The PDK used here is IHP SG13G2 with a modified .lib file: the timing, capacitance and power values were changed, while the .lef, .gds and wire RC files are unchanged. All results below are for the modified .lib, and differ from what the original PDK gives.

[src/rtl/pipeline_perf_monitor_if.sv]
// Snapshot stream port of the performance monitor: valid/ready word stream
// carrying one counter value per beat together with its index and a last flag.
interface pipeline_perf_monitor_if #(
    parameter int unsigned CNT_W = 32,
    parameter int unsigned IDX_W = 3
);
    logic             valid;
    logic             ready;
    logic [CNT_W-1:0] data;
    logic [IDX_W-1:0] idx;
    logic             last;

    // Producer side (the monitor)
    modport master (
        output valid,
        output data,
        output idx,
        output last,
        input  ready
    );

    // Consumer side
    modport slave (
        input  valid,
        input  data,
        input  idx,
        input  last,
        output ready
    );
endinterface

[src/rtl/pipeline_perf_monitor.sv]
// Per-cycle event monitor for the pipelined CPU: counts run cycles and
// NUM_EVT event strobes inside a bounded run window, keeps sticky overflow
// flags, and streams an atomic snapshot of all counters on request.
module pipeline_perf_monitor #(
    parameter int unsigned NUM_EVT    = 4,
    parameter int unsigned CNT_W      = 32,
    parameter int unsigned MAX_CYCLES = 64,
    parameter int unsigned SATURATE   = 1
) (
    input  logic                     clk_i,
    input  logic                     rst_i,
    input  logic                     start_i,
    input  logic                     clear_i,
    input  logic [NUM_EVT-1:0]       evt_i,
    input  logic                     snap_req_i,
    output logic                     snap_busy_o,
    pipeline_perf_monitor_if.master  dout_if,
    output logic [CNT_W-1:0]         cycle_o,
    output logic                     done_o,
    output logic [NUM_EVT:0]         ovf_o
);
    localparam int unsigned IDX_W = $clog2(NUM_EVT + 1);
    localparam int unsigned NUM_C = NUM_EVT + 1;

    typedef enum logic [1:0] {
        S_IDLE = 2'd0,
        S_RUN  = 2'd1,
        S_DONE = 2'd2
    } state_e;

    state_e           state_q;
    logic             done_q;

    // Entry 0 is the cycle counter, entry k+1 is event k
    logic [CNT_W-1:0] cnt_q    [NUM_C];
    logic [CNT_W-1:0] cnt_d    [NUM_C];
    logic [CNT_W-1:0] shadow_q [NUM_C];
    logic [NUM_EVT:0] ovf_q;
    logic [NUM_EVT:0] ovf_d;

    logic             busy_q;
    logic             valid_q;
    logic             last_q;
    logic [IDX_W-1:0] idx_q;
    logic [CNT_W-1:0] data_q;

    logic [NUM_EVT:0] ev_vec;
    logic             count_en;
    logic             hit_max;
    logic             snap_acc;
    logic             beat;
    logic [IDX_W-1:0] idx_nxt;

    // Counter increment with saturate/wrap, sticky overflow and window end detect
    always_comb begin
        ev_vec   = {evt_i, 1'b1};
        count_en = (state_q == S_RUN) && start_i;
        ovf_d    = ovf_q;
        for (int unsigned k = 0; k < NUM_C; k++) begin
            cnt_d[k] = cnt_q[k];
            if (count_en && ev_vec[k]) begin
                if (&cnt_q[k]) begin
                    ovf_d[k] = 1'b1;
                    cnt_d[k] = (SATURATE != 0) ? cnt_q[k] : '0;
                end else begin
                    cnt_d[k] = cnt_q[k] + CNT_W'(1);
                end
            end
        end
        hit_max  = count_en && (MAX_CYCLES != 0) &&
                   (64'(cnt_d[0]) == 64'(MAX_CYCLES));
        snap_acc = snap_req_i && !busy_q;
        beat     = valid_q && dout_if.ready;
        idx_nxt  = idx_q + IDX_W'(1);
    end

    // Run-window FSM, counters, snapshot shadows and stream registers
    always_ff @(posedge clk_i) begin
        if (!rst_i) begin
            state_q <= S_IDLE;
            done_q  <= 1'b0;
            ovf_q   <= '0;
            for (int unsigned k = 0; k < NUM_C; k++) begin
                cnt_q[k]    <= '0;
                shadow_q[k] <= '0;
            end
            busy_q  <= 1'b0;
            valid_q <= 1'b0;
            last_q  <= 1'b0;
            idx_q   <= '0;
            data_q  <= '0;
        end else if (clear_i) begin
            state_q <= S_IDLE;
            done_q  <= 1'b0;
            ovf_q   <= '0;
            for (int unsigned k = 0; k < NUM_C; k++) begin
                cnt_q[k] <= '0;
            end
            busy_q  <= 1'b0;
            valid_q <= 1'b0;
            last_q  <= 1'b0;
            idx_q   <= '0;
            data_q  <= '0;
        end else begin
            cnt_q <= cnt_d;
            ovf_q <= ovf_d;

            case (state_q)
                S_IDLE: begin
                    if (start_i) begin
                        state_q <= S_RUN;
                    end
                end
                S_RUN: begin
                    if (hit_max) begin
                        state_q <= S_DONE;
                        done_q  <= 1'b1;
                    end
                end
                S_DONE: begin
                    done_q <= 1'b1;
                end
                default: begin
                    state_q <= S_IDLE;
                    done_q  <= 1'b0;
                end
            endcase

            // Shadows capture the pre-edge counters so the request cycle is excluded
            if (snap_acc) begin
                shadow_q <= cnt_q;
                busy_q   <= 1'b1;
                valid_q  <= 1'b1;
                idx_q    <= '0;
                data_q   <= cnt_q[0];
                last_q   <= (NUM_EVT == 0);
            end else if (beat) begin
                if (last_q) begin
                    busy_q  <= 1'b0;
                    valid_q <= 1'b0;
                    last_q  <= 1'b0;
                    idx_q   <= '0;
                    data_q  <= '0;
                end else begin
                    idx_q  <= idx_nxt;
                    data_q <= shadow_q[idx_nxt];
                    last_q <= (idx_nxt == IDX_W'(NUM_EVT));
                end
            end
        end
    end

    assign snap_busy_o   = busy_q;
    assign dout_if.valid = valid_q;
    assign dout_if.data  = data_q;
    assign dout_if.idx   = idx_q;
    assign dout_if.last  = last_q;
    assign cycle_o       = cnt_q[0];
    assign done_o        = done_q;
    assign ovf_o         = ovf_q;

endmodule

[src/flat_wrapper.sv]
// flat-port wrapper written by rule: the top's interface ports become plain ports
module pipeline_perf_monitor_flat 
#(
    parameter int unsigned NUM_EVT    = 4,
    parameter int unsigned CNT_W      = 32,
    parameter int unsigned MAX_CYCLES = 64,
    parameter int unsigned SATURATE   = 1
)
  (clk_i, rst_i, start_i, clear_i, evt_i, snap_req_i, snap_busy_o, cycle_o, done_o, ovf_o, dout_if_valid, dout_if_data, dout_if_idx, dout_if_last, dout_if_ready);
  pipeline_perf_monitor_if #(.CNT_W(CNT_W), .IDX_W((3))) dout_if_i ();
  input  logic clk_i;
  input  logic rst_i;
  input  logic start_i;
  input  logic clear_i;
  input  logic [NUM_EVT-1:0] evt_i;
  input  logic snap_req_i;
  output logic snap_busy_o;
  output logic [CNT_W-1:0] cycle_o;
  output logic done_o;
  output logic [NUM_EVT:0] ovf_o;
  output wire logic [$bits(dout_if_i.valid)-1:0] dout_if_valid;
  output wire logic [$bits(dout_if_i.data)-1:0] dout_if_data;
  output wire logic [$bits(dout_if_i.idx)-1:0] dout_if_idx;
  output wire logic [$bits(dout_if_i.last)-1:0] dout_if_last;
  input wire logic [$bits(dout_if_i.ready)-1:0] dout_if_ready;
  assign dout_if_valid = dout_if_i.valid;
  assign dout_if_data = dout_if_i.data;
  assign dout_if_idx = dout_if_i.idx;
  assign dout_if_last = dout_if_i.last;
  assign dout_if_i.ready = dout_if_ready;
  pipeline_perf_monitor #(.NUM_EVT(NUM_EVT), .CNT_W(CNT_W), .MAX_CYCLES(MAX_CYCLES), .SATURATE(SATURATE)) u_core (.clk_i(clk_i), .rst_i(rst_i), .start_i(start_i), .clear_i(clear_i), .evt_i(evt_i), .snap_req_i(snap_req_i), .snap_busy_o(snap_busy_o), .dout_if(dout_if_i), .cycle_o(cycle_o), .done_o(done_o), .ovf_o(ovf_o));
endmodule
[config.mk]
export PLATFORM = ihp-sg13g2
export DESIGN_NAME = pipeline_perf_monitor_flat
export DESIGN_NICKNAME = d
export VERILOG_FILES = /design/src/rtl/pipeline_perf_monitor_if.sv /design/src/rtl/pipeline_perf_monitor.sv /design/src/flat_wrapper.sv
export SDC_FILE = /design/constraint.sdc
export NUM_CORES = 1
export LEC_CHECK = 0
export ABC_CLOCK_PERIOD_IN_PS = 6900
export BUFFER_PORTS_ARGS = -buffer_cell sg13g2_buf_2
export CORE_UTILIZATION = 65
export CTS_CLUSTER_DIAMETER = 80
export CTS_CLUSTER_SIZE = 6
export DETAILED_ROUTE_END_ITERATION = 10
export LIB_FILES = /design/modified/sg13g2_stdcell_typ_1p20V_25C.lib
export PLACE_DENSITY = 0.95
export SLEW_MARGIN = 20
export SYNTH_ARGS = -nofsm -noshare
export SYNTH_HDL_FRONTEND = slang
export SYNTH_SLANG_ARGS = --single-unit
[constraint.sdc]
create_clock -name clk_i -period 6.9 [get_ports clk_i]
set_input_delay 0.345 -clock clk_i [delete_from_list [all_inputs] [get_ports clk_i]]
set_output_delay 0.345 -clock clk_i [all_outputs]
set_load 0.02 [all_outputs]
[ihp-sg13g2_excerpts/config.mk]
# From ihp-sg13g2/config.mk (excerpt)
# A value set with ?= is a default, which the design's own settings replace.
export DONT_USE_CELLS += \
sg13g2_lgcp_1 \
sg13g2_sighold \
sg13g2_slgcp_1 \
sg13g2_dfrbp_2
export MIN_ROUTING_LAYER    ?= Metal2
export MAX_ROUTING_LAYER    ?= Metal5
[ihp-sg13g2_excerpts/tech.lef]
# From ihp-sg13g2/lef/sg13g2_tech.lef (excerpt)
LAYER Metal1
  TYPE ROUTING ;
  DIRECTION HORIZONTAL ;
  PITCH 0.42 ;
  WIDTH 0.16 ;
END Metal1
LAYER Metal2
  TYPE ROUTING ;
  DIRECTION VERTICAL ;
  PITCH 0.48 ;
  WIDTH 0.20 ;
END Metal2
LAYER Metal3
  TYPE ROUTING ;
  DIRECTION HORIZONTAL ;
  PITCH 0.42 ;
  WIDTH 0.20 ;
END Metal3
LAYER Metal4
  TYPE ROUTING ;
  DIRECTION VERTICAL ;
  PITCH 0.48 ;
  WIDTH 0.20 ;
END Metal4
LAYER Metal5
  TYPE ROUTING ;
  DIRECTION HORIZONTAL ;
  PITCH 0.42 ;
  WIDTH 0.20 ;
END Metal5
# From ihp-sg13g2/lef/sg13g2_stdcell.lef (excerpt)
SITE CoreSite
  CLASS CORE ;
  SIZE 0.48 BY 3.78 ;
END CoreSite
[ihp-sg13g2_excerpts/setRC.tcl]
# From ihp-sg13g2/setRC.tcl (excerpt)
# kohm/um and pF/um, for estimates until the routed wires are extracted.
set_layer_rc -layer Metal2 -resistance 2.53519E-03 -capacitance 1.69121E-04
set_layer_rc -layer Metal3 -resistance 1.54329E-03 -capacitance 1.82832E-04
set_layer_rc -layer Metal4 -resistance 6.31424E-04 -capacitance 1.66454E-04
set_layer_rc -layer Metal5 -resistance 6.84051E-04 -capacitance 8.57431E-05
set_wire_rc -signal -resistance 2.07259E-03 -capacitance 1.73072E-04
set_wire_rc -clock -resistance 2.48603E-03 -capacitance 1.44812E-04
[ihp-sg13g2_excerpts/modified/cells.lib]
/* modified .lib: these are not the original PDK's values */
/* An excerpt, not the whole library; the values are the modified ones that the flow read. It holds,
   for a selection of cell families, the type with the most total area after synthesis of the first
   run. Some cells of the worst setup path after synthesis of the first run are included. Some of
   that path's arcs have their delay table, with only the index points near the path's slews and
   loads. Of an arc's conditions, only those that set its delay on the path are kept. The other
   tables are samples, cut to their first index points. Everything else is left out. */
/* /design/modified/sg13g2_stdcell_typ_1p20V_25C.lib (modified) */
library (sg13g2_stdcell_typ_1p20V_25C) {
  delay_model : table_lookup;
  capacitive_load_unit (1,pf);
  leakage_power_unit : "1pW";
  time_unit : "1ns";
  voltage_unit : "1V";
  nom_voltage : 1.2;
  power_lut_template (POWER_7x7ds1) {
    variable_1 : input_transition_time;
    variable_2 : total_output_net_capacitance;
  }
  lu_table_template (TIMING_DELAY_7x7ds1) {
    variable_1 : input_net_transition;
    variable_2 : total_output_net_capacitance;
  }
  power_lut_template (passive_POWER_7x1ds1) {
    variable_1 : input_transition_time;
  }
  cell (sg13g2_a21oi_1) {
    area : 9.072;
    cell_leakage_power : 101.885;
    pin (Y) {
      direction : "output";
      function : "!((A1*A2)+B1)";
      max_capacitance : 0.3;
      timing () {
        related_pin : "A1";
        timing_sense : negative_unate;
        timing_type : combinational;
        cell_rise (TIMING_DELAY_7x7ds1) {
          index_1 ("0.0186, 0.0966, 0.174");
          index_2 ("0.001, 0.0234");
          values ( \
            "0.0727108, 0.27699", \
            "0.112604, 0.327301", \
            "0.134442, 0.369601" \
          );
        }
      }
    }
    pin (A1) {
      direction : "input";
      capacitance : 0.00298378;
    }
    pin (A2) {
      direction : "input";
      capacitance : 0.003019;
    }
    pin (B1) {
      direction : "input";
      capacitance : 0.00284951;
    }
  }
  cell (sg13g2_and2_1) {
    area : 9.072;
    cell_leakage_power : 66.0528;
    pin (X) {
      direction : "output";
      function : "(A*B)";
      max_capacitance : 0.3;
      internal_power () {
        related_pin : "B";
        rise_power (POWER_7x7ds1) {
          index_1 ("0.0186, 0.0966, 0.174");
          index_2 ("0.001, 0.0234");
          values ( \
            "0.00651595, 0.00685155", \
            "0.00631038, 0.0066108", \
            "0.00627293, 0.00652335" \
          );
        }
      }
    }
    pin (A) {
      direction : "input";
      capacitance : 0.00312735;
    }
    pin (B) {
      direction : "input";
      capacitance : 0.00311943;
    }
  }
  cell (sg13g2_and4_2) {
    area : 16.3296;
    pin (X) {
      direction : "output";
      function : "(A*B*C*D)";
      max_capacitance : 0.6;
      timing () {
        related_pin : "C";
        timing_sense : positive_unate;
        timing_type : combinational;
        cell_rise (TIMING_DELAY_7x7ds1) {
          index_1 ("0.0186, 0.0966, 0.174");
          index_2 ("0.001, 0.0468, 0.078");
          values ( \
            "0.264204, 0.423124, 0.499934", \
            "0.310896, 0.470988, 0.548174", \
            "0.348615, 0.510558, 0.587301" \
          );
        }
      }
    }
    pin (A) {
      direction : "input";
      capacitance : 0.00291961;
    }
    pin (B) {
      direction : "input";
      capacitance : 0.00306587;
    }
    pin (C) {
      direction : "input";
      capacitance : 0.00306318;
    }
    pin (D) {
      direction : "input";
      capacitance : 0.00307143;
    }
  }
  cell (sg13g2_buf_1) {
    area : 7.2576;
    cell_leakage_power : 65.087;
    pin (X) {
      direction : "output";
      function : "A";
      max_capacitance : 0.3;
    }
    pin (A) {
      direction : "input";
      capacitance : 0.00271607;
    }
  }
  cell (sg13g2_buf_4) {
    area : 14.5152;
    pin (X) {
      direction : "output";
      function : "A";
      max_capacitance : 1.2;
      timing () {
        related_pin : "A";
        timing_sense : positive_unate;
        timing_type : combinational;
        cell_rise (TIMING_DELAY_7x7ds1) {
          index_1 ("0.0186, 0.0966");
          index_2 ("0.001, 0.0936, 0.156");
          values ( \
            "0.119758, 0.247538, 0.321935", \
            "0.19023, 0.320008, 0.394018" \
          );
        }
      }
    }
    pin (A) {
      direction : "input";
      capacitance : 0.00444258;
    }
  }
  cell (sg13g2_dfrbpq_1) {
    area : 48.9888;
    cell_leakage_power : 372.677;
    pin (Q) {
      direction : "output";
      function : "IQ";
      max_capacitance : 0.3;
      timing () {
        related_pin : "CLK";
        timing_sense : non_unate;
        timing_type : rising_edge;
        cell_rise (TIMING_DELAY_7x7ds1) {
          index_1 ("0.0186, 0.0966");
          index_2 ("0.001, 0.0234");
          values ( \
            "0.193827, 0.274729", \
            "0.240415, 0.32203" \
          );
        }
      }
    }
    pin (CLK) {
      direction : "input";
      capacitance : 0.00290816;
      internal_power () {
        rise_power (passive_POWER_7x1ds1) {
          index_1 ("0.0186, 0.0966");
          values ( \
            "0.0174539, 0.0168436" \
          );
        }
      }
    }
    pin (D) {
      direction : "input";
      capacitance : 0.0014906;
    }
    pin (RESET_B) {
      direction : "input";
      capacitance : 0.00534099;
    }
    ff (IQ,IQN) {
      clear : "RESET_B'";
      clocked_on : "CLK";
      next_state : "D";
    }
  }
  cell (sg13g2_inv_1) {
    area : 5.4432;
    cell_leakage_power : 61.7431;
    pin (Y) {
      direction : "output";
      function : "!(A)";
      max_capacitance : 0.3;
      timing () {
        related_pin : "A";
        timing_sense : negative_unate;
        timing_type : combinational;
        cell_rise (TIMING_DELAY_7x7ds1) {
          index_1 ("0.0186, 0.0966, 0.174");
          index_2 ("0.001, 0.0234");
          values ( \
            "0.0263228, 0.108668", \
            "0.0509868, 0.163045", \
            "0.0633079, 0.206118" \
          );
        }
      }
    }
    pin (A) {
      direction : "input";
      capacitance : 0.00252336;
    }
  }
  cell (sg13g2_mux2_1) {
    area : 18.144;
    cell_leakage_power : 241.412;
    pin (X) {
      direction : "output";
      function : "(!S*A0)+(S*A1)";
      max_capacitance : 0.3;
      timing () {
        related_pin : "A0";
        timing_sense : positive_unate;
        timing_type : combinational;
        cell_rise (TIMING_DELAY_7x7ds1) {
          index_1 ("0.0186, 0.0966, 0.174");
          index_2 ("0.001, 0.0234");
          values ( \
            "0.101869, 0.192928", \
            "0.147661, 0.239148", \
            "0.178822, 0.271461" \
          );
        }
      }
      internal_power () {
        related_pin : "S";
        rise_power (POWER_7x7ds1) {
          index_1 ("0.0186, 0.0966");
          index_2 ("0.001, 0.0234");
          values ( \
            "0.00998445, 0.0104031", \
            "0.00988397, 0.0102814" \
          );
        }
      }
    }
    pin (A0) {
      direction : "input";
      capacitance : 0.0035313;
    }
    pin (A1) {
      direction : "input";
      capacitance : 0.00366345;
    }
    pin (S) {
      direction : "input";
      capacitance : 0.00641389;
    }
  }
  cell (sg13g2_nand4_1) {
    area : 10.8864;
    cell_leakage_power : 51.2802;
    pin (Y) {
      direction : "output";
      function : "!(A*B*C*D)";
      max_capacitance : 0.3;
      timing () {
        related_pin : "D";
        timing_sense : negative_unate;
        timing_type : combinational;
        cell_fall (TIMING_DELAY_7x7ds1) {
          index_1 ("0.0186, 0.0966, 0.174");
          index_2 ("0.001, 0.0234");
          values ( \
            "0.139367, 0.438295", \
            "0.182774, 0.487175", \
            "0.21252, 0.526572" \
          );
        }
      }
    }
    pin (A) {
      direction : "input";
      capacitance : 0.00344524;
    }
    pin (B) {
      direction : "input";
      capacitance : 0.00361241;
    }
    pin (C) {
      direction : "input";
      capacitance : 0.00363488;
    }
    pin (D) {
      direction : "input";
      capacitance : 0.00359921;
    }
  }
  cell (sg13g2_nor2_1) {
    area : 7.2576;
    cell_leakage_power : 59.7049;
    pin (Y) {
      direction : "output";
      function : "!(A+B)";
      max_capacitance : 0.3;
    }
    pin (A) {
      direction : "input";
      capacitance : 0.00282783;
    }
    pin (B) {
      direction : "input";
      capacitance : 0.00271473;
    }
  }
  cell (sg13g2_nor2_2) {
    area : 10.8864;
    pin (Y) {
      direction : "output";
      function : "!(A+B)";
      max_capacitance : 0.3;
      timing () {
        related_pin : "A";
        timing_sense : negative_unate;
        timing_type : combinational;
        cell_rise (TIMING_DELAY_7x7ds1) {
          index_1 ("0.0966, 0.174, 0.3294");
          index_2 ("0.001, 0.0234");
          values ( \
            "0.0997377, 0.217668", \
            "0.118599, 0.255561", \
            "0.14094, 0.315588" \
          );
        }
      }
    }
    pin (A) {
      direction : "input";
      capacitance : 0.00539709;
    }
    pin (B) {
      direction : "input";
      capacitance : 0.00521202;
    }
  }
  cell (sg13g2_o21ai_1) {
    area : 9.072;
    cell_leakage_power : 68.3856;
    pin (Y) {
      direction : "output";
      function : "!((A1+A2)*B1)";
      max_capacitance : 0.3;
      timing () {
        related_pin : "A1";
        timing_sense : negative_unate;
        timing_type : combinational;
        cell_rise (TIMING_DELAY_7x7ds1) {
          index_1 ("0.0186, 0.0966");
          index_2 ("0.001, 0.0234");
          values ( \
            "0.100931, 0.337677", \
            "0.143976, 0.386608" \
          );
        }
      }
    }
    pin (A1) {
      direction : "input";
      capacitance : 0.00286582;
    }
    pin (A2) {
      direction : "input";
      capacitance : 0.00283951;
    }
    pin (B1) {
      direction : "input";
      capacitance : 0.00272819;
    }
  }
  cell (sg13g2_or4_1) {
    area : 14.5152;
    cell_leakage_power : 98.0461;
    pin (X) {
      direction : "output";
      function : "(A+B+C+D)";
      max_capacitance : 0.3;
      timing () {
        related_pin : "A";
        timing_sense : positive_unate;
        timing_type : combinational;
        cell_rise (TIMING_DELAY_7x7ds1) {
          index_1 ("0.0186, 0.0966");
          index_2 ("0.001, 0.0234, 0.039");
          values ( \
            "0.0628215, 0.127588, 0.16868", \
            "0.102886, 0.16751, 0.208616" \
          );
        }
      }
    }
    pin (A) {
      direction : "input";
      capacitance : 0.00279488;
    }
    pin (B) {
      direction : "input";
      capacitance : 0.00269692;
    }
    pin (C) {
      direction : "input";
      capacitance : 0.00266154;
    }
    pin (D) {
      direction : "input";
      capacitance : 0.00257287;
    }
  }
  cell (sg13g2_tiehi) {
    area : 7.2576;
    cell_leakage_power : 47.0335;
    pin (L_HI) {
      direction : "output";
      function : "1";
    }
  }
  cell (sg13g2_xor2_1) {
    area : 14.5152;
    cell_leakage_power : 88.7122;
    pin (X) {
      direction : "output";
      function : "(A^B)";
      max_capacitance : 0.3;
      timing () {
        related_pin : "B";
        timing_sense : positive_unate;
        timing_type : combinational;
        when : "!A";
        cell_fall (TIMING_DELAY_7x7ds1) {
          index_1 ("0.174, 0.3294");
          index_2 ("0.001, 0.0234, 0.039");
          values ( \
            "0.222833, 0.329588, 0.389569", \
            "0.273157, 0.385122, 0.445217" \
          );
        }
      }
    }
    pin (A) {
      direction : "input";
      capacitance : 0.00706668;
    }
    pin (B) {
      direction : "input";
      capacitance : 0.0063168;
    }
  }
}
(results with the modified .lib)
======== Word level (Yosys, flattened, before mapping) ========
Cells that the tools add are included.
word-level totals
  output and inout bits ................... 76
  input port bits ......................... 10
  word-level logic and storage cells ...... 93
  flip-flop bits (word level) ............. 365
cells by class
  add/sub/neg operators ................... 6
  reductions and logical operators ........ 32
  bitwise operators ....................... 9
  muxes and demuxes ....................... 18
  equal/unequal tests ..................... 6
  $lt $le $gt $ge ......................... 1
operators by type and width
  cell                                             number
  two-way mux 32 bit                               7
  AND reduction 33 bit                             5
  adder 32 x 1 -> 32 bit (second input constant)   5
  AND reduction 32 bit                             5
  binary-select mux 32 bit (select 3 bit)          1
  == test 32 x 7 -> 1 bit (second input constant)  1
  AND reduction 2 bit                              7
  logical AND 1 bit                                8
  inverter 1 bit                                   8
  one-hot mux 2 bit (3 select lines)               1
  two-way mux 1 bit                                5
  >= comparator 4 bit (second input constant)      1
  two-way mux 2 bit                                2
  inverter 3 -> 4 bit                              1
  nonzero test 2 bit                               2
  adder 3 x 1 -> 3 bit (second input constant)     1
  == test 3 bit (second input constant)            1
  two-way mux 3 bit                                1
  one-hot mux 1 bit (3 select lines)               1
  AND reduction 3 bit                              1
  OR reduction 3 bit                               1
  == test 2 x 1 -> 1 bit (second input constant)   1
  == test 2 bit (second input constant)            1
  zero test 2 bit                                  1
  other kinds (4)                                  4

======== Depth between registers and ports, before layout ========
Gate-level depths: netlist of the first run.
  depth after elaboration ................. 8
  mapped depth ............................ 12
  mapped depth without buffers ............ 8

======== Least setup slack after synthesis of the first run ========
No wires, ideal clock.
  path type ............................... register to register
  start point ............................. register u_core.cnt_q[71] in the netlist's numbering
  end point ............................... register u_core.cnt_q[90] in the netlist's numbering
  arrival ................................. 2.842 ns
  required time ........................... 6.733 ns
  slack ................................... 3.891 ns
  period minus slack after synthesis ...... 3.009 ns
  buffers on the path ..................... 4
  cell stages (with the launch flop) ...... 13
  cell sequence ........................... dfrbpq_1 > buf_8 > and4_2 > buf_8 > and4_2 > buf_8 > nand4_1 > nor2_2 > and2_1 > buf_4 > nand4_1 > xor2_1 > nor2_1
on the way
  longest elaborated chain between the ends .. 3
  elaborated cells between the ends (all ways) .. 4
  classes of those cells .................. add/sub: 1; bitwise: 1; reduce/logical: 2
ends and longest elaborated chain
  what                                                                            line                          source
  from (decl)                                                                     pipeline_perf_monitor.sv:35   logic [CNT_W-1:0] cnt_q [NUM_C];
  from (signal assigned)                                                          pipeline_perf_monitor.sv:105  cnt_q <= cnt_d;
  parallel branches: the longest is 3 deep, another holds adder 32 x 1 -> 32 bit  --
Several ways; the timed one is not identified.
A chain may end at the register's enable or synchronous reset.

======== Final worst setup path of the first run ========
  start point ............................. register u_core.cnt_q (netlist bit u_core.cycle_o[2])
  end point ............................... register u_core.done_q, in the netlist u_core.done_o
on the way
  longest elaborated chain between the ends .. 7
  elaborated cells between the ends (all ways) .. 8
  classes of those cells .................. add/sub: 1; eq/ne: 2; mux: 2; reduce/logical: 3
ends and longest elaborated chain
  what                                                                   line                                                      source
  adder 32 x 1 -> 32 bit / AND reduction 32 bit (equally long branches)  pipeline_perf_monitor.sv:66, pipeline_perf_monitor.sv:62
  two-way mux 32 bit                                                     pipeline_perf_monitor.sv:62                               if (&cnt_q[k]) begin
  two-way mux 32 bit *                                                   pipeline_perf_monitor.sv:61                               if (count_en && ev_vec[k]) begin
  == test 32 x 7 -> 1 bit *                                              pipeline_perf_monitor.sv:71                               (64'(cnt_d[0]) == 64'(MAX_CYCLES));
  logical AND 1 bit *                                                    pipeline_perf_monitor.sv:70                               hit_max = count_en && (MAX_CYCLES != 0) &&
  != test 2 x 1 -> 1 bit (no source line) *                              --
  AND reduction 2 bit (no source line) *                                 --
  to (signal assigned)                                                   pipeline_perf_monitor.sv:81                               done_q <= 1'b0;
  to (signal assigned)                                                   pipeline_perf_monitor.sv:94                               done_q <= 1'b0;
  to (signal assigned)                                                   pipeline_perf_monitor.sv:117                              done_q <= 1'b1;
  to (decl)                                                              pipeline_perf_monitor.sv:32                               logic done_q;
Mark *: on every way between the ends. The rest lies on a longest branch, timed or not.

======== Use of the excerpt's cells after synthesis of the first run ========
instances and area
  library cell                   number  area (µm²)
  dfrbpq_1                       365     17880.9
  mux2_1                         165     2993.8
  and2_1                         187     1696.5
  nor2_1                         185     1342.7
  xor2_1                         87      1262.8
  buf_1                          158     1146.7
  nand4_1                        65      707.6
  a21oi_1                        71      644.1
  buf_4                          20      290.3
  inv_1                          43      234.1
  o21ai_1                        17      154.2
  nor2_2                         7       76.2
  or4_1                          4       58.1
  and4_2                         2       32.7
  tiehi                          1       7.3
  types not in the excerpt (21)  447     5888.7
  total                          1824    34416.5

======== Cell delays on the worst setup path before layout of the first run ========
No wires, ideal clock.
start of the path
  path type ............................... register to register
  clock arrival at the launching flip-flop .. 0.0000 ns
arc by arc
  library cell  timing arc  transitions   slew at the input (ns)  output load (pF)  cell delay (ns)  arrival at the output (ns)
  dfrbpq_1      CLK to Q    rise to rise  0.0000                  0.0104            0.2168           0.2168
  buf_8         A to X      rise to rise  0.0662                  0.0214            0.1471           0.3639
  and4_2        B to X      rise to rise  0.0446                  0.0104            0.3006           0.6645
  buf_8         A to X      rise to rise  0.0911                  0.0176            0.1650           0.8294
  and4_2        C to X      rise to rise  0.0435                  0.0104            0.3120           1.1414
  buf_8         A to X      rise to rise  0.0917                  0.0214            0.1680           1.3094
  nand4_1       C to Y      rise to fall  0.0466                  0.0105            0.2759           1.5853
  nor2_2        A to Y      fall to rise  0.2675                  0.0206            0.2721           1.8574
  and2_1        B to X      rise to rise  0.2073                  0.0046            0.2269           2.0843
  buf_4         A to X      rise to rise  0.0601                  0.0196            0.1831           2.2674
  nand4_1       D to Y      rise to fall  0.0648                  0.0062            0.2354           2.5028
  xor2_1        B to X      fall to fall  0.1940                  0.0026            0.2372           2.7400
  nor2_1        B to Y      fall to rise  0.1120                  0.0015            0.1017           2.8417
end of the path
  arrival ................................. 2.8417 ns
  required time ........................... 6.7325 ns
  slack ................................... 3.8908 ns

(results with the modified .lib)
==> results of run 1 <==
[where the power goes]
group,internal [W],switching [W]
Sequential,0.00450,0.000000994
Clock,0.00221,0.000859
Combinational,0.0000430,0.0000980
[kinds of logic after synthesis]
group	synth area share
xor gates and xnor gates	0.0607
other	0.000211
and+or+nand+nor	0.185
DFF	0.520
muxes	0.119
AOI/OAI and AO/OA	0.0445
buffers and inverters	0.0712
[timing repair]
action                    CTS  global route
setup buffers               0             0
hold buffers                2             0
hold endpoints to repair    3             0
[worst max-delay path, stage by stage, from the launching register on]
cell,delay (ps)
dfrbpq_1,430
nand4_1,710
nor3_1,560
buf_1,520
nand4_1,700
o21ai_1,430
and4_1,420
nand4_1,260
a221oi_1,320
[flip-flops by register name, indices dropped and copies added (netlist names)]
signal / flops
u_core.cnt_q: 128
u_core.cycle_o: 32
u_core.done_o: 1
u_core.dout_if.data: 32
u_core.dout_if.idx: 3
u_core.dout_if.last: 1
u_core.ovf_o: 5
u_core.shadow_q: 160
u_core.snap_busy_o: 1
u_core.state_q: 2
[through the flow]
stage          area, sq um  power, W
6_report             40300   0.00772
5_1_grt              40300   0.00777
4_1_cts              40300   0.00764
3_5_place_dp         36600   0.00468
3_3_place_gp         36600   0.00468
2_1_floorplan        37100   0.00466
[cells in the mapped netlist]
| cell type | instances | area, sq um |
|---|---|---|
| mux2_1 | 165 | 2990 |
| nor4_1 | 6 | 65.3 |
| xor2_1 | 87 | 1260 |
| or2_1 | 3 | 27.2 |
| nand2b_1 | 21 | 191 |
| o21ai_1 | 17 | 154 |
| nand2_1 | 62 | 450 |
| nor2_1 | 185 | 1340 |
| or4_1 | 4 | 58.1 |
| and4_2 | 2 | 32.7 |
| buf_4 | 20 | 290 |
| a221oi_1 | 33 | 479 |
| and2_1 | 187 | 1700 |
| nor2b_1 | 23 | 209 |
| nor2_2 | 7 | 76.2 |
| nor3_1 | 26 | 236 |
| nand3_1 | 58 | 526 |
| nand3b_1 | 1 | 12.7 |
| inv_1 | 43 | 234 |
| nand4_1 | 65 | 708 |
| mux4_1 | 29 | 1100 |
| buf_8 | 18 | 425 |
| a21oi_1 | 71 | 644 |
| and4_1 | 15 | 218 |
| buf_1 | 158 | 1150 |
| and3_2 | 1 | 12.7 |
| buf_2 | 39 | 354 |
| a22oi_1 | 22 | 239 |
| nor4_2 | 7 | 152 |
| nor3_2 | 8 | 131 |
| a21oi_2 | 1 | 14.5 |
| xnor2_1 | 57 | 827 |
| tiehi | 1 | 7.26 |
| dfrbpq_1 | 365 | 17900 |
| or3_1 | 3 | 38.1 |
| and3_1 | 14 | 178 |
[final cells by class]
class,count,area (sq um),area share
Clock buffer,82,3660,0.0908
Inverter,43,234,0.00580
Multi-Input combinational cell,1180,14100,0.349
Sequential cell,365,17900,0.443
Tie cell,365,2650,0.0657
Timing Repair Buffer,229,1830,0.0455
[routing by layer]
layer   global-route usage  up-vias
Metal4              0.0609      166
Metal2               0.456     8469
Metal1                   -     6964
Metal3               0.232     2050
Metal5            0.000993        -
[path summary, 6_finish.rpt]
check / cells past startpoint / startpoint / slack [ps] / end
worst max-delay path: 8 / u_core.cycle_o[2] / 2340 / u_core.done_o
worst min-delay path: 5 / evt_i[0] / 150 / u_core.ovf_o[1]
worst max register to register: 8 / u_core.cycle_o[2] / 2340 / u_core.done_o
worst min register to register: 2 / u_core.ovf_o[1] / 400 / u_core.ovf_o[1]
==> results.md, run 1 <==
* Post-Syn Area at 34,400 sq um
* Register area share after synthesis at 0.520
* Antenna viol nets, final at 0
* Core area at 52,000 sq um
* Vias in the first global route at 16,600
* Input/output buffers at 85
* Routed Wire Length at 97,800 microns
* Final setup vio count at 0
* I/O pin cnt at 86
* Layout Cells excl Fill at 2,264
* Post-DP HPWL at 50,700 microns
* Final hold slack at 152 ps
* Top Layer Used: Metal5
* Final Wtd Congestion at 0.514
* H-tree levels at 4
* Largest net degree at the start of global routing at 17
* Syn. warnings at 1
* Hold Crit Class: input port to register
* Chip height at 265 microns
* DIE AREA at 70,300 sq um
* Clock-pin transition on the worst setup and hold timing paths at 50 ps
* Overflow left after global routing at 0
* Final WS setup at 2340 ps
* Peak supply drop at 0.00254 V
* Fin util at 0.775
* Metal2 Wirelength at 43,000 microns
* Drt via density at 7.80
* Routed wire length on Metal3 at 36,100 microns
* Pre-antenna DRT Iters at 5
* Clock Skew at 18.3 ps
* Final hold viol count at 0
* Gate Count Post-Synth at 1,824
* Netlist cell types at 36
* Leak at 856 nW
* Clock tree buffer depth at 3
* Cell area power density at 191 nW/um^2
* Area growth, synth to finish at 17.2%
* Synthesized area per cell at 18.9 sq um
* Vias at 17,600
* WS Path Type: register to register
* CP arrival at 5160 ps
* Tapcells at 0
* Final period utilization at 0.661
* Max-slew violation count at 0
* Critical path required time at 7500 ps
* Worst slew pin tran at 944 ps
* Num rows at 60
* Critical Path Sink Type: register
* Routed wl Metal4 at 17,800 microns
* Status: finished with violations
* FF+latch count, synth at 365
* TritonCTS buffer count at 78
* Dpl ws at 3110 ps
* Initial drt markers at 2,477
* Placed cell count at 2,180
* Ratio of cells with drive above 1 in the final layout at 0.0852
* Setup TNS at 0 ps
* Tmin final at 4560 ps
* FMAX at 219 MHz
* Clk root buf: buf_8
* Fillers at 1,398
* Initial antenna violation count at 0
* CTS tree: done
* Failing checks: fanout limit
* Max-Cap Viols at 0
* RSZ-0062 raised after global routing: no
* Skew-Pair Late Insertion Delay at 820 ps
* Max-fanout violation count at 1
* Most frequent cells in the layout: 365 x dfrbpq_1, 365 x tiehi, 187 x and2_1
* NumNets Final at 2,272
* N_diodes at 0
* PostCTS Resize Cnt at 0
* # DRC at 0
* GRT Overall Usage at 0.180
* Crit path launch type: register
* Die W at 265 microns
* CP max FO at 8
* First-pass GRT wire length at 142,000 microns
* Rel. slew slack at 0.623
* Clock sink count at 365
* Starting density of the core at 0.661
* Detailed-route wire length per cell at 43.2 microns
(Power assumes the default switching activity.)
==> inputs of run 2 (changes only) <==
--- a/config.mk
+++ b/config.mk
@@ -5,14 +5,14 @@
 export SDC_FILE = /design/constraint.sdc
 export NUM_CORES = 1
 export LEC_CHECK = 0
-export ABC_CLOCK_PERIOD_IN_PS = 6900
+export ABC_CLOCK_PERIOD_IN_PS = 4400
 export BUFFER_PORTS_ARGS = -buffer_cell sg13g2_buf_2
-export CORE_UTILIZATION = 65
+export CORE_UTILIZATION = 61
 export CTS_CLUSTER_DIAMETER = 80
 export CTS_CLUSTER_SIZE = 6
 export DETAILED_ROUTE_END_ITERATION = 10
 export LIB_FILES = /design/modified/sg13g2_stdcell_typ_1p20V_25C.lib
-export PLACE_DENSITY = 0.95
+export PLACE_DENSITY = 0.94
 export SLEW_MARGIN = 20
 export SYNTH_ARGS = -nofsm -noshare
 export SYNTH_HDL_FRONTEND = slang
==> constraint.sdc (replaced) <==
create_clock -name clk_i -period 4.4 [get_ports clk_i]
set_input_delay 0.22 -clock clk_i [delete_from_list [all_inputs] [get_ports clk_i]]
set_output_delay 0.22 -clock clk_i [all_outputs]
set_load 0.02 [all_outputs]
(results with the modified .lib)
==> results.md, run 2 (same netlist as run 1, synthesis figures left out) <==
* Final setup vio count at 0
* Detailed-route wire length per cell at 41.9 microns
* DIE AREA at 74,300 sq um
* Psw at 0.00152 W
* Peak supply drop at 0.00977 V
* Worst Setup SP: u_core.cycle_o[10]
* Largest reg by FF count: u_core.shadow_q
* Area growth, synth to finish at 17.7%
* Routed Wire Length at 95,700 microns
* RSZ-0062 raised after global routing: no
* Clock Skew at 19.6 ps
* Num rows at 62
* Worst slew pin tran at 982 ps
* Critical Path Sink Type: register
* H-tree levels at 4
* Setup TNS at 0 ps
* Die W at 273 microns
* Cell area power density at 299 nW/um^2
* Initial drt markers at 2,208
* Reg2reg end: u_core.done_o
* Rel. slew slack at 0.608
* Status: finished with violations
* Clk root buf: buf_8
* Overflow left after global routing at 0
* Drt via density at 7.57
* Sequential power share at 0.583
* CP max FO at 8
* TritonCTS buffer count at 78
* Crit path launch type: register
* # DRC at 0
* R2r worst-path depth at 8
* Most frequent cells in the layout: 365 x dfrbpq_1, 365 x tiehi, 187 x and2_1
* Post-route cell area at 40,500 sq um
* Critical path required time at 5010 ps
* First-pass GRT wire length at 139,000 microns
* Vias at 17,300
* Max-fanout violation count at 1
* Number of flip-flops in the largest register at 160
* Sw frac at 0.125
* Chip height at 273 microns
* PostCTS Resize Cnt at 0
* Failing checks: fanout limit
* Pre-antenna DRT Iters at 5
* Skew-Pair Late Insertion Delay at 810 ps
* Hold Crit Class: input port to register
* Tapcells at 0
* Leak at 1010 nW
* GRT Overall Usage at 0.166
* Tmin final at 4210 ps
* Antenna viol nets, final at 0
* Max-slew violation count at 0
* FF-to-FF setup slack at 190 ps
* Core area at 55,600 sq um
* Final period utilization at 0.958
* Vias in the first global route at 16,200
* I/O pin cnt at 86
* CP arrival at 4820 ps
* N_diodes at 0
* Critical R2R Launch: u_core.cycle_o[10]
* Clock tree buffer depth at 3
* Ratio of cells with drive above 1 in the final layout at 0.0863
* Final hold viol count at 0
* Area of placed instances at 36,700 sq um
* Max-Cap Viols at 0
* WS Path Type: register to register
* Clock power frac at 0.398
* Starting density of the core at 0.619
* Clock sink count at 365
* Post-DP HPWL at 51,700 microns
* Input/output buffers at 85
* Final Wtd Congestion at 0.487
* FMAX at 237 MHz
* Pint at 0.0106 W
* NumNets Final at 2,292
* Largest net degree at the start of global routing at 17
* Initial antenna violation count at 0
* Combinational share of power at 0.018
* Largest regs: u_core.shadow_q x160, u_core.cnt_q x128
* Clock-pin transition on the worst setup and hold timing paths at 40 ps
* Final hold slack at 157 ps
* Setup crit end: u_core.done_o
* CTS tree: done
==> run 2: cell count changes in the layout (fill, tap and decap cells not counted), sizes merged <==
cell	change
buf	+17
dlygate4sd3	+3
==> run 2: power by group through the flow <==
stage	Clock [W]	Combinational (W)	Sequential (W)
after detailed placement	0	0.000181	0.00717
after floorplan	0	0.000141	0.00716
after global routing	0.00490	0.000235	0.00706
after CTS	0.00474	0.000193	0.00707
final	0.00483	0.000224	0.00707
after global placement	0	0.000177	0.00717
==> run 2: how the worst min path moves through the flow <==
stage | slack [ps] | cells past startpoint | end | start
after floorplan | 390 | 2 | u_core.cnt_q[18] | u_core.cnt_q[18]
after global placement | 380 | 2 | u_core.ovf_o[2] | u_core.ovf_o[2]
after detailed placement | 400 | 2 | u_core.ovf_o[2] | u_core.ovf_o[2]
after CTS | 60 | 5 | u_core.ovf_o[4] | evt_i[3]
after global routing | 60 | 5 | u_core.cnt_q[92] | evt_i[1]
final | 160 | 5 | u_core.cnt_q[92] | evt_i[1]
==> run 2: metal layers <==
| layer | up-vias | wire (microns) | track usage |
|---|---|---|---|
| Metal5 | - | 430 | 0 |
| Metal4 | 73 | 15700 | 0.0429 |
| Metal3 | 1866 | 35900 | 0.216 |
| Metal2 | 8339 | 43700 | 0.430 |
| Metal1 | 7007 | - | - |
==> run 2: stage by stage <==
step	setup slack [ps]	power (W)	util	instances
6_report	185	0.0121	0.729	2284
5_1_grt	134	0.0122	0.729	2284
4_1_cts	307	0.0120	0.728	2278
3_5_place_dp	632	0.00735	0.661	2191
3_3_place_gp	794	0.00734	0.661	2191
2_1_floorplan	1390	0.00731	-	2188
==> run 2: critical path, cell delays in order (launching register included) <==
cell and delay (ps):
dfrbpq_1 400, nand4_1 550, nor3_1 910, nand3_1 730, nor4_1 480, a21oi_1 180
o21ai_1 180, nand4_1 310, a221oi_1 260
==> run 2: cell type report <==
| type | instances | area, sq um |
|---|---|---|
| fillers | 1780 | 15000 |
| tie cells | 365 | 2650 |
| clock buffers | 82 | 3660 |
| multi-input cells | 1180 | 14100 |
| flip-flops and latches | 365 | 17900 |
| repair buffers | 249 | 2020 |
| inverters | 43 | 234 |
==> run 2: repair_timing <==
action,CTS,global route
setup endpoints to repair,0,6
hold buffers,5,0
setup buffers,0,6
endpoints found under the hold margin,9,0
==> inputs of run 3 (changes only) <==
--- a/config.mk
+++ b/config.mk
@@ -13,6 +13,7 @@
 export DETAILED_ROUTE_END_ITERATION = 10
 export LIB_FILES = /design/modified/sg13g2_stdcell_typ_1p20V_25C.lib
 export PLACE_DENSITY = 0.94
+export REMOVE_ABC_BUFFERS = 1
 export SLEW_MARGIN = 20
 export SYNTH_ARGS = -nofsm -noshare
 export SYNTH_HDL_FRONTEND = slang
(results with the modified .lib)
==> results.md, run 3 (same netlist as run 1, synthesis figures left out) <==
* Status: finished with violations
* Failing checks: fanout limit
* Rel. slew slack at 0.594
* Clock tree buffer depth at 3
* Max-slew violation count at 0
* Detailed-route wire length per cell at 33.8 microns
* Routed wire length on Metal3 at 29,500 microns
* Most frequent cells in the layout: 365 x dfrbpq_1, 365 x tiehi, 187 x and2_1
* Clock Skew at 24.0 ps
* Post-DP HPWL at 53,500 microns
* Largest regs: u_core.shadow_q x160, u_core.cnt_q x128
* Critical Path Sink Type: register
* Num rows at 62
* Multi-input logic area at 14,100 sq um
* Skew-Pair Late Insertion Delay at 820 ps
* Clk root buf: buf_8
* Post-route cell area at 40,600 sq um
* Final Wtd Congestion at 0.480
* Final hold viol count at 0
* FMAX at 243 MHz
* Peak supply drop at 0.00447 V
* First-pass GRT wire length at 116,000 microns
* Hold Crit Class: input port to register
* TritonCTS buffer count at 78
* Tmin final at 4120 ps
* Final period utilization at 0.936
* Setup TNS at 0 ps
* WS Path Type: register to register
* Core area at 55,600 sq um
* DIE AREA at 74,300 sq um
* # DRC at 0
* Leak at 953 nW
* Final setup vio count at 0
* Antenna viol nets, final at 0
* GRT Overall Usage at 0.135
* PostCTS Resize Cnt at 0
* Overflow left after global routing at 0
* Chip height at 273 microns
* CTS tree: done
* Max-Cap Viols at 0
* I/O pin cnt at 86
* Max-fanout violation count at 1
* Largest reg by FF count: u_core.shadow_q
* Ratio of cells with drive above 1 in the final layout at 0.0882
* N_diodes at 0
* Area growth, synth to finish at 17.9%
* CP arrival at 4710 ps
* Vias at 15,100
* Number of flip-flops in the largest register at 160
* Clock sink count at 365
* Worst slew pin tran at 1020 ps
* Routed Wire Length at 77,300 microns
* Crit path launch type: register
* Initial antenna violation count at 0
* Starting density of the core at 0.619
* Pre-antenna DRT Iters at 5
* Total power at 0.0120 W
* Area of placed instances at 36,800 sq um
* Metal2 Wirelength at 39,800 microns
* Critical path required time at 4990 ps
* Fillers at 2,099
* RSZ-0062 raised after global routing: no
* Clock-pin transition on the worst setup and hold timing paths at 40 ps
* Seq. cell area at 17,900 sq um
* Drt via density at 6.61
* Vias in the first global route at 14,900
* Tapcells at 0
* Cell area power density at 296 nW/um^2
* Largest net degree at the start of global routing at 17
* CP max FO at 8
* Initial drt markers at 1,255
* Die W at 273 microns
* H-tree levels at 4
* Routed wl Metal4 at 7900 microns
* NumNets Final at 2,297
* Input/output buffers at 85
## run 3: power breakdown
group | internal (W) | switching, W
clock network | 0.00346 | 0.00127
logic | 0.0000726 | 0.000139
registers | 0.00707 | 0.00000139
total | 0.0106 | 0.00141
## run 3: worst paths after layout
check / startpoint / to / slack [ps] / depth (start not counted)
max reg2reg: u_core.cycle_o[30] / u_core.cycle_o[2] / 280 / 7
max: u_core.cycle_o[30] / u_core.cycle_o[2] / 280 / 7
min: clear_i / u_core.dout_if.data[19] / 50 / 3
min reg2reg: u_core.ovf_o[2] / u_core.ovf_o[2] / 420 / 2
## run 3: worst max-delay path, cell delays in order, from the launching register on
cell      delay, ps
dfrbpq_1        410
nand4_1         670
nor4_1          950
nand2_1         580
buf_1           350
buf_1           380
buf_1           330
a21oi_1         220
## run 3: per-layer routing
layer | track usage | part of all wire
Metal3 | 0.185 | 0.38
Metal5 | 0 | 0.00043
Metal4 | 0.0185 | 0.10
Metal2 | 0.356 | 0.52
## run 3: cell type report
| cell class | count | area share |
|---|---|---|
| clock buffer | 82 | 0.0902 |
| inverter | 43 | 0.00577 |
| multi-input combinational | 1180 | 0.347 |
| sequential | 365 | 0.441 |
| tie | 365 | 0.0653 |
| timing repair buffer | 254 | 0.0513 |
## run 3: stage by stage
stage	hold WS [ps]	worst slack [ps]	std cells	util
finish	48.5	282	2289	0.730
global route	38.2	106	2289	0.730
CTS	12.2	311	2286	0.730
detailed placement	388	541	2198	0.662
global placement	384	816	2198	0.662
floorplan	350	-9010	1953	-
## run 3: timing repair
item | 4_1_cts | 5_1_grt
setup endpoints to repair | 0 | 1
setup buffers | 0 | 3
hold endpoints to repair | 8 | 0
hold buffers | 6 | 0
